**src/rtl/axi_lite_mmio_master.sv**
```systemverilog
// ---------------------------------------------------------------------------
// axi_lite_mmio_master
//
// Converts single core MMIO requests into AXI4-Lite read or write
// transactions. Only one transaction is in flight at a time. Each
// handshake phase is guarded by a 16-bit cycle counter. If a phase does
// not complete within TIMEOUT_CYC cycles, the transaction is aborted and
// completes with DECERR and resp_timeout set.
//
// Ports
//   clk, arst        : clock; asynchronous active-high reset
//   req_*            : core request (valid/ready, write flag, addr, data, strobes)
//   resp_*           : one-cycle completion pulse with read data, AXI response
//                      code and timeout flag
//   M_AXI_aw*/w*/b*  : AXI4-Lite write address, write data and write response
//   M_AXI_ar*/r*     : AXI4-Lite read address and read data
// ---------------------------------------------------------------------------
module axi_lite_mmio_master #(
    parameter int TIMEOUT_CYC = 255
) (
    input  logic        clk,
    input  logic        arst,

    input  logic        req_valid,
    output logic        req_ready,
    input  logic        req_write,
    input  logic [7:0]  req_addr,
    input  logic [31:0] req_wdata,
    input  logic [3:0]  req_wstrb,

    output logic        resp_valid,
    output logic [31:0] resp_rdata,
    output logic [1:0]  resp_code,
    output logic        resp_timeout,

    output logic [7:0]  M_AXI_awaddr,
    output logic [2:0]  M_AXI_awprot,
    output logic        M_AXI_awvalid,
    input  logic        M_AXI_awready,

    output logic [31:0] M_AXI_wdata,
    output logic [3:0]  M_AXI_wstrb,
    output logic        M_AXI_wvalid,
    input  logic        M_AXI_wready,

    input  logic [1:0]  M_AXI_bresp,
    input  logic        M_AXI_bvalid,
    output logic        M_AXI_bready,

    output logic [7:0]  M_AXI_araddr,
    output logic [2:0]  M_AXI_arprot,
    output logic        M_AXI_arvalid,
    input  logic        M_AXI_arready,

    input  logic [31:0] M_AXI_rdata,
    input  logic [1:0]  M_AXI_rresp,
    input  logic        M_AXI_rvalid,
    output logic        M_AXI_rready
);

    typedef enum logic [2:0] {
        IDLE    = 3'd0,
        WR_REQ  = 3'd1,
        WR_RESP = 3'd2,
        RD_REQ  = 3'd3,
        RD_RESP = 3'd4,
        DONE    = 3'd5
    } state_t;

    localparam logic [15:0] TIMEOUT_L  = 16'(TIMEOUT_CYC);
    localparam logic [1:0]  RESP_OKAY  = 2'b00;
    localparam logic [1:0]  RESP_DEC   = 2'b11;

    state_t      state_r;
    logic        req_ready_r;
    logic [7:0]  addr_r;
    logic [31:0] wdata_r;
    logic [3:0]  wstrb_r;
    logic        awvalid_r;
    logic        wvalid_r;
    logic        aw_done_r;
    logic        w_done_r;
    logic        bready_r;
    logic        arvalid_r;
    logic        rready_r;
    logic [15:0] cnt_r;
    logic        resp_valid_r;
    logic [31:0] resp_rdata_r;
    logic [1:0]  resp_code_r;
    logic        resp_timeout_r;

    logic [15:0] cnt_inc_s;
    logic        tmo_hit_s;
    logic        aw_ok_s;
    logic        w_ok_s;

    // Phase-timeout detection and write-channel completion tracking.
    // aw_ok_s/w_ok_s include a handshake happening this cycle so that
    // AW and W completing together move on without an extra cycle.
    always_comb begin
        cnt_inc_s = cnt_r + 16'd1;
        tmo_hit_s = (cnt_inc_s == TIMEOUT_L);
        aw_ok_s   = aw_done_r | (awvalid_r & M_AXI_awready);
        w_ok_s    = w_done_r  | (wvalid_r  & M_AXI_wready);
    end

    // Transaction FSM. All outputs are registered here.
    // A handshake is tested before the timeout, so a handshake that completes
    // in the same cycle as the timeout takes priority.
    always_ff @(posedge clk or posedge arst) begin
        if (arst) begin
            state_r        <= IDLE;
            req_ready_r    <= 1'b1;
            addr_r         <= 8'd0;
            wdata_r        <= 32'd0;
            wstrb_r        <= 4'd0;
            awvalid_r      <= 1'b0;
            wvalid_r       <= 1'b0;
            aw_done_r      <= 1'b0;
            w_done_r       <= 1'b0;
            bready_r       <= 1'b0;
            arvalid_r      <= 1'b0;
            rready_r       <= 1'b0;
            cnt_r          <= 16'd0;
            resp_valid_r   <= 1'b0;
            resp_rdata_r   <= 32'd0;
            resp_code_r    <= RESP_OKAY;
            resp_timeout_r <= 1'b0;
        end else begin
            case (state_r)
                IDLE: begin
                    cnt_r <= 16'd0;
                    if (req_valid && req_ready_r) begin
                        req_ready_r <= 1'b0;
                        addr_r      <= req_addr;
                        wdata_r     <= req_wdata;
                        wstrb_r     <= req_wstrb;
                        if (req_write) begin
                            awvalid_r <= 1'b1;
                            wvalid_r  <= 1'b1;
                            aw_done_r <= 1'b0;
                            w_done_r  <= 1'b0;
                            state_r   <= WR_REQ;
                        end else begin
                            arvalid_r <= 1'b1;
                            state_r   <= RD_REQ;
                        end
                    end else begin
                        req_ready_r <= 1'b1;
                    end
                end

                WR_REQ: begin
                    if (aw_ok_s && w_ok_s) begin
                        awvalid_r <= 1'b0;
                        wvalid_r  <= 1'b0;
                        aw_done_r <= 1'b0;
                        w_done_r  <= 1'b0;
                        bready_r  <= 1'b1;
                        cnt_r     <= 16'd0;
                        state_r   <= WR_RESP;
                    end else if (tmo_hit_s) begin
                        awvalid_r      <= 1'b0;
                        wvalid_r       <= 1'b0;
                        aw_done_r      <= 1'b0;
                        w_done_r       <= 1'b0;
                        resp_valid_r   <= 1'b1;
                        resp_code_r    <= RESP_DEC;
                        resp_timeout_r <= 1'b1;
                        resp_rdata_r   <= 32'd0;
                        cnt_r          <= 16'd0;
                        state_r        <= DONE;
                    end else begin
                        cnt_r <= cnt_inc_s;
                        // Each channel drops its valid right after its own handshake.
                        if (awvalid_r && M_AXI_awready) begin
                            awvalid_r <= 1'b0;
                            aw_done_r <= 1'b1;
                        end
                        if (wvalid_r && M_AXI_wready) begin
                            wvalid_r <= 1'b0;
                            w_done_r <= 1'b1;
                        end
                    end
                end

                WR_RESP: begin
                    if (M_AXI_bvalid) begin
                        bready_r       <= 1'b0;
                        resp_valid_r   <= 1'b1;
                        resp_code_r    <= M_AXI_bresp;
                        resp_timeout_r <= 1'b0;
                        resp_rdata_r   <= 32'd0;
                        cnt_r          <= 16'd0;
                        state_r        <= DONE;
                    end else if (tmo_hit_s) begin
                        bready_r       <= 1'b0;
                        resp_valid_r   <= 1'b1;
                        resp_code_r    <= RESP_DEC;
                        resp_timeout_r <= 1'b1;
                        resp_rdata_r   <= 32'd0;
                        cnt_r          <= 16'd0;
                        state_r        <= DONE;
                    end else begin
                        cnt_r <= cnt_inc_s;
                    end
                end

                RD_REQ: begin
                    if (M_AXI_arready) begin
                        arvalid_r <= 1'b0;
                        rready_r  <= 1'b1;
                        cnt_r     <= 16'd0;
                        state_r   <= RD_RESP;
                    end else if (tmo_hit_s) begin
                        arvalid_r      <= 1'b0;
                        resp_valid_r   <= 1'b1;
                        resp_code_r    <= RESP_DEC;
                        resp_timeout_r <= 1'b1;
                        resp_rdata_r   <= 32'd0;
                        cnt_r          <= 16'd0;
                        state_r        <= DONE;
                    end else begin
                        cnt_r <= cnt_inc_s;
                    end
                end

                RD_RESP: begin
                    if (M_AXI_rvalid) begin
                        rready_r       <= 1'b0;
                        resp_valid_r   <= 1'b1;
                        resp_code_r    <= M_AXI_rresp;
                        resp_timeout_r <= 1'b0;
                        resp_rdata_r   <= M_AXI_rdata;
                        cnt_r          <= 16'd0;
                        state_r        <= DONE;
                    end else if (tmo_hit_s) begin
                        rready_r       <= 1'b0;
                        resp_valid_r   <= 1'b1;
                        resp_code_r    <= RESP_DEC;
                        resp_timeout_r <= 1'b1;
                        resp_rdata_r   <= 32'd0;
                        cnt_r          <= 16'd0;
                        state_r        <= DONE;
                    end else begin
                        cnt_r <= cnt_inc_s;
                    end
                end

                DONE: begin
                    resp_valid_r <= 1'b0;
                    req_ready_r  <= 1'b1;
                    cnt_r        <= 16'd0;
                    state_r      <= IDLE;
                end

                default: begin
                    // Unreachable encoding: return to a quiet idle state.
                    awvalid_r    <= 1'b0;
                    wvalid_r     <= 1'b0;
                    aw_done_r    <= 1'b0;
                    w_done_r     <= 1'b0;
                    bready_r     <= 1'b0;
                    arvalid_r    <= 1'b0;
                    rready_r     <= 1'b0;
                    resp_valid_r <= 1'b0;
                    req_ready_r  <= 1'b1;
                    cnt_r        <= 16'd0;
                    state_r      <= IDLE;
                end
            endcase
        end
    end

    assign req_ready     = req_ready_r;
    assign resp_valid    = resp_valid_r;
    assign resp_rdata    = resp_rdata_r;
    assign resp_code     = resp_code_r;
    assign resp_timeout  = resp_timeout_r;

    assign M_AXI_awaddr  = addr_r;
    assign M_AXI_awprot  = 3'b000;
    assign M_AXI_awvalid = awvalid_r;
    assign M_AXI_wdata   = wdata_r;
    assign M_AXI_wstrb   = wstrb_r;
    assign M_AXI_wvalid  = wvalid_r;
    assign M_AXI_bready  = bready_r;
    assign M_AXI_araddr  = addr_r;
    assign M_AXI_arprot  = 3'b000;
    assign M_AXI_arvalid = arvalid_r;
    assign M_AXI_rready  = rready_r;

endmodule

```
**config.mk**
```make
export PLATFORM = asap7
export DESIGN_NAME = axi_lite_mmio_master
export DESIGN_NICKNAME = d
export VERILOG_FILES = /design/src/rtl/axi_lite_mmio_master.sv
export SDC_FILE = /design/constraint.sdc
export NUM_CORES = 1
export LEC_CHECK = 0
export BUFFER_PORTS_ARGS = -buffer_cell BUFx4_ASAP7_75t_R
export CAP_MARGIN = 10
export CORE_MARGIN = 0.75
export CORE_UTILIZATION = 46
export CORNER = TC
export DETAILED_ROUTE_END_ITERATION = 10
export PLACE_DENSITY = 0.76
export SYNTH_ARGS = -nofsm -noshare
export SYNTH_HDL_FRONTEND = slang
export SYNTH_SLANG_ARGS = --single-unit
```
**constraint.sdc**
```tcl
# times in ps, capacitances in fF
create_clock -name clk -period 532 [get_ports clk]
set_input_delay 53.2 -clock clk [delete_from_list [all_inputs] [get_ports clk]]
set_output_delay 53.2 -clock clk [all_outputs]
set_load 2 [all_outputs]
```
==> flow_summary_export.csv, run 1 <==
group,metric,value,unit
pwr,cellPowerDensity,11200,mW/mm^2
global_route,grt_pass1_vias,5171,
pwr,power_frac_clock,11.3,%
placed_design,gp_congestion,0.564,
route,wl_per_cell,1.85,um
setup_path,ff2ff_path_depth,7,
global_route,overflow,0,
setup_path,r2r_start,"cnt_r[0]$_DFF_PP0_",
setup_path,path_cells,"OR5x1, OR4x1, OR4x1, XOR2x2, OR4x1, OR3x2, AO32x1",
layout,area_growth,35.1,%
pwr,power_leakage,73.8,nW
timing,fin_crit_sh,90.7,%
pwr,comb_power_share,52.6,%
timing,fmaxAchievable,2070,MHz
timing,setup_tns,0,ps
timing,period_needed,482,ps
pwr,finalPower,1.12,mW
clocking,clkLatencyLatePin,68,ps
setup_path,crit_slowest_cell,"DFFASRHQNx1",
pwr,irDropWorstVdd,0.00301,V
floorplanning,ios,189,
clocking,root_buffer,"BUFx4",
synth,postSynthAreaPerCell,0.146,um^2
floorplanning,core,157,um^2
synth,netlist_area,74.0,um^2
layout,drive_above_1_share,37.1,%
synth,ys_seq_area_share,54.8,%
synth,synth_area_leaders,"DFFASRHQNx1 (55%), OA21x2 (7.4%), NAND2x1 (6.7%)",
route,wl_m4,201,um
floorplanning,fp.dieArea,201,um^2
layout,n_antenna_cell,0,
setup_path,cp_data_required_time,595,ps
route,vias_per_cell,6.48,
setup_path,r2r_setup_slack,50,ps
route,via_count,5675,
route,drtPass1Iterations,6,
route,wl,1.62,mm
route,antenna_left,0,
setup_path,critPathArrivalTime,545,ps
placed_design,port_buffers,182,
global_route,grt_max_degree,82,
timing,worst_pin_slew,262,ps
timing,whs,5.56,ps
route,wl_m3,764,um
timing,skew,5.44,ps
pwr,p_sw_share,37.0,%
floorplanning,rows,46,
clocking,h-tree-depth,3,
clocking,clock-sinks,107,
run,cap_violations,0,
timing,setup_slack,49.5,ps
synth,synth_top_cell_area_share,54.8,%
clocking,numCtsBuffers,9,
timing,relSlewSlack,18.3,%
layout,final_cell_mix,"BUFx4 (191), DFFASRHQNx1 (107), TIEHIx1 (107)",
clocking,path_clk_slew,32,ps
synth,synth_largest_area_cell,"DFFASRHQNx1",
worst_hold_path,hold_depth,2,
synth,yosys_warnings,1,
synth,ys_types,28,
timing,report.final.slew_viol_count,0,
floorplanning,die_w,14.2,um
outcome,status,"complete, no violations",
clocking,cts_tree,"done",
pwr,intPower,0.704,mW
setup_path,crit_path_start_kind,"register",
placed_design,dp_hpwl,1.21,mm
route,drc,0,
layout,finalNetCount,868,
setup_path,cp-end-kind,"register",
setup_path,path_class,"register to register",
global_route,grtUsageTotal,9.78,%
timing,setup_viol,0,
floorplanning,start_util,47.2,%
setup_path,r2r_end,"resp_rdata[1]$_DFFE_PP0P_",
global_route,grt_pass1_wl,2.50,mm
clocking,cts_max_path_buffers,2,
route,wirelength_m2,569,um
timing,finalHoldViolCount,0,
placed_design,pre_cts_ws,64.1,ps
worst_hold_path,holdPathEnd,"resp_rdata[14]$_DFFE_PP0P_",
setup_path,cp_slowest_stage_delay,88,ps
route,drt_iter0_drc,222,
pwr,seqPwrFrac,36.1,%
pwr,p_switching,0.414,mW
setup_path,worstPathMaxFanout,35,
worst_hold_path,worst_hold_path_type,"primary input to register",
layout,layout.cells.most_common,"BUFx4",
synth,ys_ff_latch,107,
synth,synthCells,507,
setup_path,cp_common_cell,"OR4x1",
timing,rsz0062_at_grt,"false",
floorplanning,die_y,14.2,um
worst_hold_path,min_from,"M_AXI_rdata[14]",
[cells in the mapped netlist]
| cell type | number |
|---|---|
| AND2x2 | 19 |
| AND3x1 | 19 |
| AO211x2 | 1 |
| AO21x1 | 14 |
| AO221x1 | 1 |
| AO22x1 | 1 |
| AO32x1 | 36 |
| AOI211x1 | 1 |
| AOI21x1 | 7 |
| AOI22x1 | 3 |
| BUFx2 | 35 |
| BUFx3 | 3 |
| DFFASRHQNx1 | 107 |
| INVx1 | 101 |
| NAND2x1 | 57 |
| NOR2x1 | 4 |
| OA211x2 | 1 |
| OA21x2 | 54 |
| OAI21x1 | 8 |
| OR2x2 | 3 |
| OR3x1 | 12 |
| OR3x2 | 1 |
| OR4x1 | 9 |
| OR5x1 | 1 |
| TIEHIx1 | 1 |
| TIELOx1 | 1 |
| XNOR2x2 | 2 |
| XOR2x2 | 5 |
[state kept, by name, summed over array words and instances, names as in the netlist, 2 cells and up]
name          count
resp_code         2
resp_rdata       32
cnt_r            16
state_r           3
M_AXI_wstrb       4
M_AXI_wdata      32
M_AXI_araddr      8
[per-layer routing]
layer	up-vias	share of wire, %	global-route usage (%)
M6	0	0	0
M5	0	5.2	3.62
M3	443	47	18.9
M2	3044	35	22.9
M1	2075	-	-
M4	113	12	2.76
M7	-	0	0
[critical path: cells and delay by family, from the launching register on]
kind	cells	cell delay (ps)
AO/OA/AOI/OAI	1	52
XOR/XNOR	1	31
flip-flops	1	88
AND/OR/NAND/NOR	5	294
[per-stage QoR]
step / util (%) / instances / area, um^2
floorplan: - / 618 / 78.9
global placement: 62.3 / 858 / 97.8
detailed placement: 62.3 / 858 / 97.8
CTS: 63.7 / 874 / 99.9
global route: 63.7 / 876 / 100
finish: 63.7 / 876 / 100
[power by group through the flow]
stage          combinational, mW  sequential, mW  clock (mW)
4_1_cts                    0.590           0.405       0.128
3_3_place_gp               0.581           0.410           0
6_report                   0.588           0.404       0.126
5_1_grt                    0.614           0.411       0.135
2_1_floorplan              0.404           0.399           0
3_5_place_dp               0.587           0.412           0
[logic make-up after synthesis]
| kind of cell | after synthesis | synth area share [%] |
|---|---|---|
| xor gates and xnor gates | 7 | 1.52 |
| other | 2 | 0.118 |
| AOI/OAI and AO/OA | 127 | 18.8 |
| DFF | 107 | 54.8 |
| and+or+nand+nor | 125 | 15.0 |
| buffers and inverters | 139 | 9.77 |
[worst max-delay path by stage]
| stage | slack, ps | start | endpoint | depth (start not counted) |
|---|---|---|---|---|
| final | 50 | cnt_r[0]$_DFF_PP0_ | resp_rdata[1]$_DFFE_PP0P_ | 7 |
| after global routing | 39 | cnt_r[0]$_DFF_PP0_ | resp_rdata[1]$_DFFE_PP0P_ | 7 |
| after CTS | 57 | cnt_r[0]$_DFF_PP0_ | resp_rdata[4]$_DFFE_PP0P_ | 7 |
| after detailed placement | 64 | cnt_r[0]$_DFF_PP0_ | resp_rdata[4]$_DFFE_PP0P_ | 7 |
| after global placement | 73 | cnt_r[0]$_DFF_PP0_ | resp_rdata[12]$_DFFE_PP0P_ | 7 |
| after floorplan | 71 | arst | req_ready$_DFFE_PP1N_ | 1 |
[final cells by class]
class                   instances  area (um^2)
clock buffers                   9        0.919
clock inverters                 7         1.15
fillers                       830         56.9
inverters                     101         4.45
multi-input cells             259         26.2
flip-flops and latches        107         40.6
well taps                      92         2.68
tie cells                     113         4.94
repair buffers                188         19.2
[repair_timing]
item,4_1_cts,5_1_grt
endpoints found under the hold margin,0,2
setup buffers,0,0
hold buffers,0,2
gates resized for setup,0,0
(Power assumes the default switching activity.)
==> inputs of run 2 (changes only) <==
--- a/config.mk
+++ b/config.mk
@@ -7,11 +7,14 @@
 export LEC_CHECK = 0
 export BUFFER_PORTS_ARGS = -buffer_cell BUFx4_ASAP7_75t_R
 export CAP_MARGIN = 10
+export CELL_PAD_IN_SITES_DETAIL_PLACEMENT = 1
+export CELL_PAD_IN_SITES_GLOBAL_PLACEMENT = 1
+export CORE_ASPECT_RATIO = 0.5
 export CORE_MARGIN = 0.75
-export CORE_UTILIZATION = 46
+export CORE_UTILIZATION = 41
 export CORNER = TC
 export DETAILED_ROUTE_END_ITERATION = 10
-export PLACE_DENSITY = 0.76
+export PLACE_DENSITY = 0.84
 export SYNTH_ARGS = -nofsm -noshare
 export SYNTH_HDL_FRONTEND = slang
 export SYNTH_SLANG_ARGS = --single-unit
==> run 2 against run 1 <==
- via count fell by 3.3%
- wire length increased by 2.3%
- clock skew up 1.1 ps
- register-to-register slack about the same
- first-iteration DRC count shrank 33%
- utilization fell by 6.5 points
- worst setup slack got worse by 0.56 ps
- critical path type unchanged
==> flow_summary_export.csv, run 2 (synthesis results as in run 1) <==
group,metric,value,unit
outcome,status,"complete, no violations",
route,drc,0,
global_route,grt_pass1_wl,2.66,mm
route,via_count,5486,
pwr,power_leakage,74.1,nW
timing,report.final.slew_viol_count,0,
setup_path,r2r_setup_slack,49,ps
layout,drive_above_1_share,37.3,%
global_route,overflow,0,
timing,skew,6.51,ps
timing,setup_slack,49.0,ps
floorplanning,core,174,um^2
timing,relSlewSlack,21.4,%
layout,layout.cells.most_common,"BUFx4",
floorplanning,die_y,11.0,um
placed_design,dp_hpwl,1.26,mm
clocking,cts_resized,0,
layout,finalNetCount,870,
route,vias_per_cell,6.42,
placed_design,port_buffers,182,
route,wl_per_cell,1.94,um
worst_hold_path,worst_hold_path_type,"primary input to register",
timing,finalHoldViolCount,0,
floorplanning,die_w,20.5,um
placed_design,pre_cts_ws,63.1,ps
floorplanning,ios,189,
clocking,clkLatencyLatePin,68,ps
route,drtPass1Iterations,4,
floorplanning,fp.dieArea,226,um^2
pwr,cellPowerDensity,11300,mW/mm^2
clocking,cts_max_path_buffers,2,
pwr,irDropWorstVdd,0.00250,V
run,cap_violations,0,
timing,fin_crit_sh,90.8,%
placed_design,gp_congestion,0.543,
timing,setup_tns,0,ps
setup_path,crit_path_start_kind,"register",
layout,area_growth,34.5,%
clocking,h-tree-depth,3,
global_route,grtUsageTotal,9.06,%
setup_path,critPathArrivalTime,544,ps
timing,rsz0062_at_grt,"false",
clocking,numCtsBuffers,9,
setup_path,cp-end-kind,"register",
clocking,root_buffer,"BUFx4",
route,wl,1.66,mm
global_route,grt_pass1_vias,5486,
route,antenna_left,0,
timing,period_needed,483,ps
clocking,path_clk_slew,36,ps
setup_path,worstPathMaxFanout,35,
setup_path,path_class,"register to register",
timing,fmaxAchievable,2070,MHz
clocking,cts_tree,"done",
clocking,clock-sinks,107,
global_route,grt_max_degree,80,
layout,fill_cells,1266,
floorplanning,start_util,42.6,%
layout,n_antenna_cell,0,
timing,setup_viol,0,
timing,worst_pin_slew,252,ps
setup_path,cp_data_required_time,593,ps
route,drt_iter0_drc,149,
pwr,finalPower,1.13,mW
layout,final_cell_mix,"BUFx4 (191), DFFASRHQNx1 (107), TIEHIx1 (107)",
floorplanning,rows,34,
## run 2: power by group
part | total (mW) | internal, mW | switching [mW]
clock network | 0.134 | 0.0466 | 0.0876
logic | 0.586 | 0.321 | 0.265
registers | 0.405 | 0.344 | 0.0610
total | 1.13 | 0.711 | 0.414
## run 2: per-layer routing
layer	up-vias	wire length [um]	part of all wire (%)	GRT usage, %
M5	0	109	6.6	3.45
M4	123	164	9.9	3.35
M3	321	818	49	19.1
M7	-	0	0	0
M6	0	0	0	0
M1	2079	-	-	-
M2	2963	566	34	18.5
## run 2: cell type report
class                      instances  area (um^2)  share of cell area (%)
inverter                         101         4.45                    4.47
multi-input combinational        259         26.2                    26.3
timing repair buffer             190         19.3                    19.4
tie                              113         4.94                    4.96
clock inverter                     6         1.06                    1.07
clock buffer                      10         1.12                    1.13
sequential                       107         40.6                    40.7
tap                               68         1.98                    1.99
## run 2: worst paths after layout
| check | startpoint | endpoint | depth (start not counted) |
|---|---|---|---|
| max | cnt_r[0]$_DFF_PP0_ | resp_rdata[31]$_DFFE_PP0P_ | 7 |
| min in group asynchronous | arst | M_AXI_wdata[19]$_DFFE_PP0P_ | 2 |
| max reg2reg | cnt_r[0]$_DFF_PP0_ | resp_rdata[31]$_DFFE_PP0P_ | 7 |
| max in group asynchronous | arst | M_AXI_wdata[14]$_DFFE_PP0P_ | 3 |
| min reg2reg | aw_done_r$_DFFE_PP0P_ | aw_done_r$_DFFE_PP0P_ | 1 |
| min | M_AXI_rdata[24] | resp_rdata[24]$_DFFE_PP0P_ | 2 |
## run 2: what timing repair did
item,4_1_cts,5_1_grt
setup buffers,0,0
hold buffers,0,3
hold endpoints to repair,0,3
## run 2: per-stage QoR
stage	area (um^2)	cells	util, %	hold slack, ps
floorplan	78.9	618	-	56.2
global placement	97.2	835	55.8	58.4
detailed placement	97.2	835	55.8	59.0
CTS	99.3	851	57.1	2.84
global route	99.6	854	57.2	0.0412
finish	99.6	854	57.2	3.63
## run 2: critical path, cell delays in order, from the launching register on
cell,delay (ps)
DFFASRHQNx1,88
OR5x1,71
OR4x1,60
OR4x1,51
XOR2x2,31
OR4x1,37
OR3x2,78
AO32x1,50
==> inputs of run 3 (changes only) <==
--- a/config.mk
+++ b/config.mk
@@ -11,10 +11,10 @@
 export CELL_PAD_IN_SITES_GLOBAL_PLACEMENT = 1
 export CORE_ASPECT_RATIO = 0.5
 export CORE_MARGIN = 0.75
-export CORE_UTILIZATION = 41
+export CORE_UTILIZATION = 37
 export CORNER = TC
 export DETAILED_ROUTE_END_ITERATION = 10
-export PLACE_DENSITY = 0.84
+export PLACE_DENSITY = 0.81
 export SYNTH_ARGS = -nofsm -noshare
 export SYNTH_HDL_FRONTEND = slang
 export SYNTH_SLANG_ARGS = --single-unit
==> constraint.sdc (replaced) <==
# times in ps, capacitances in fF
create_clock -name clk -period 420 [get_ports clk]
set_input_delay 42 -clock clk [delete_from_list [all_inputs] [get_ports clk]]
set_output_delay 42 -clock clk [all_outputs]
set_load 2 [all_outputs]
==> run 3 against run 2 <==
- largest power group unchanged
- largest cell class unchanged
- critical path depth grew 1
- power grew 27%
- final area grew 6.3%
- worst setup slack lost 34 ps
- critical endpoint is now resp_rdata[11]$_DFFE_PP0P_
- critical path type unchanged
==> flow_summary_export.csv, run 3 (synthesis results as in run 1) <==
group,metric,value,unit
global_route,grt_pass1_wl,2.98,mm
worst_hold_path,worst_hold_path_type,"primary input to register",
clocking,root_buffer,"BUFx4",
layout,layout.cells.most_common,"BUFx4",
layout,fill_cells,1397,
timing,report.final.slew_viol_count,0,
timing,relSlewSlack,34.0,%
timing,period_needed,405,ps
global_route,grt_max_degree,90,
route,wl_m3,956,um
route,antenna_left,0,
pwr,cellPowerDensity,13600,mW/mm^2
floorplanning,core,194,um^2
route,wl,1.86,mm
placed_design,dp_hpwl,1.30,mm
timing,fin_crit_sh,96.5,%
clocking,h-tree-depth,3,
timing,worst_pin_slew,211,ps
timing,setup_viol,0,
clocking,cts_max_path_buffers,2,
layout,n_antenna_cell,0,
layout,multi_input_area,26.2,um^2
route,vias_per_cell,6.33,
placed_design,pre_cts_ws,26.3,ps
setup_path,critPathArrivalTime,468,ps
clocking,numCtsBuffers,9,
timing,finalHoldViolCount,0,
layout,area_growth,42.9,%
clocking,cts_tree,"done",
route,wl_m4,140,um
floorplanning,die_w,21.5,um
setup_path,path_class,"register to register",
floorplanning,start_util,38.1,%
route,wl_per_cell,1.97,um
floorplanning,fp.dieArea,247,um^2
setup_path,cp_data_required_time,483,ps
route,drtPass1Iterations,4,
global_route,grt_pass1_vias,6089,
global_route,overflow,0,
layout,register_area,40.6,um^2
timing,rsz0062_at_grt,"false",
layout,drive_above_1_share,43.6,%
placed_design,gp_congestion,0.555,
clocking,path_clk_slew,31,ps
route,drt_iter0_drc,120,
layout,final_cell_mix,"BUFx4 (191), DFFASRHQNx1 (107), TIEHIx1 (107)",
floorplanning,die_y,11.5,um
route,drc,0,
layout,finalNetCount,958,
run,cap_violations,0,
clocking,clkLatencyLatePin,69,ps
floorplanning,rows,36,
setup_path,worstPathMaxFanout,35,
pwr,irDropWorstVdd,0.00361,V
timing,whs,11.3,ps
setup_path,cp-end-kind,"register",
global_route,grtUsageTotal,9.19,%
placed_design,port_buffers,182,
floorplanning,ios,189,
timing,skew,5.42,ps
route,wirelength_m2,653,um
route,via_count,5985,
timing,setup_slack,14.9,ps
clocking,clock-sinks,107,
timing,fmaxAchievable,2470,MHz
setup_path,crit_path_start_kind,"register",
outcome,status,"complete, no violations",
pwr,power_leakage,81.8,nW
clocking,cts_resized,0,
run 3: cell types whose count changed in the layout (fill, tap and decap cells not counted), sizes merged:
cell	delta
BUF	+90
CKINVDC	-2
run 3: path summary, 6_finish.rpt:
path                       cells after the start                           to  slack (ps)                     start
max                                            8   resp_rdata[11]$_DFFE_PP0P_          15        cnt_r[2]$_DFF_PP0_
min                                            3    resp_rdata[3]$_DFFE_PP0P_          11            M_AXI_rdata[3]
max reg2reg                                    8   resp_rdata[11]$_DFFE_PP0P_          15        cnt_r[2]$_DFF_PP0_
min reg2reg                                    1     resp_timeout$_DFFE_PP0P_          58  resp_timeout$_DFFE_PP0P_
max in group asynchronous                      3   M_AXI_wdata[6]$_DFFE_PP0P_         279                      arst
min in group asynchronous                      2  M_AXI_wdata[21]$_DFFE_PP0P_          21                      arst
run 3: metal layers:
metal | share of wire [%] | up-vias | GRT usage [%]
M4 | 7.5 | 143 | 2.83
M3 | 51 | 361 | 19.7
M6 | 0 | 0 | 0
M1 | - | 2255 | -
M5 | 6.1 | 0 | 3.47
M2 | 35 | 3226 | 19.0
M7 | 0 | - | 0
run 3: area by class of cell:
type | count | share of cell area (%)
flip-flops and latches | 107 | 38.3
multi-input cells | 259 | 24.7
repair buffers | 278 | 24.6
tie cells | 113 | 4.67
inverters | 101 | 4.20
well taps | 72 | 1.98
clock buffers | 12 | 1.17
clock inverters | 4 | 0.289
run 3: report_power, final:
part	switching, mW	internal, mW	leakage, nW
clock	0.0974	0.0555	1.78
sequential	0.0739	0.436	18.0
combinational	0.352	0.420	62.0
total	0.523	0.912	81.8
run 3: critical path, stage by stage (launching register included):
cell and delay (ps):
DFFASRHQNx1 65, OR5x1 54, OR4x1 48, OR4x1 49, XOR2x2 31, OR4x1 39
OR3x2 38, BUFx6f 28, AO32x1 40
run 3: through the flow:
step | area [um^2] | TNS (ps) | util, % | power, mW | instances
2_1_floorplan | 78.9 | -281 | - | 1.02 | 618
3_3_place_gp | 98.5 | 0 | 50.7 | 1.26 | 851
3_5_place_dp | 98.5 | 0 | 50.7 | 1.27 | 851
4_1_cts | 106 | 0 | 54.4 | 1.44 | 945
5_1_grt | 106 | 0 | 54.5 | 1.49 | 946
6_report | 106 | 0 | 54.5 | 1.43 | 946
run 3: timing repair:
| item | CTS | global route |
|---|---|---|
| setup buffers | 0 | 0 |
| hold buffers | 78 | 1 |
| hold endpoints to repair | 77 | 1 |
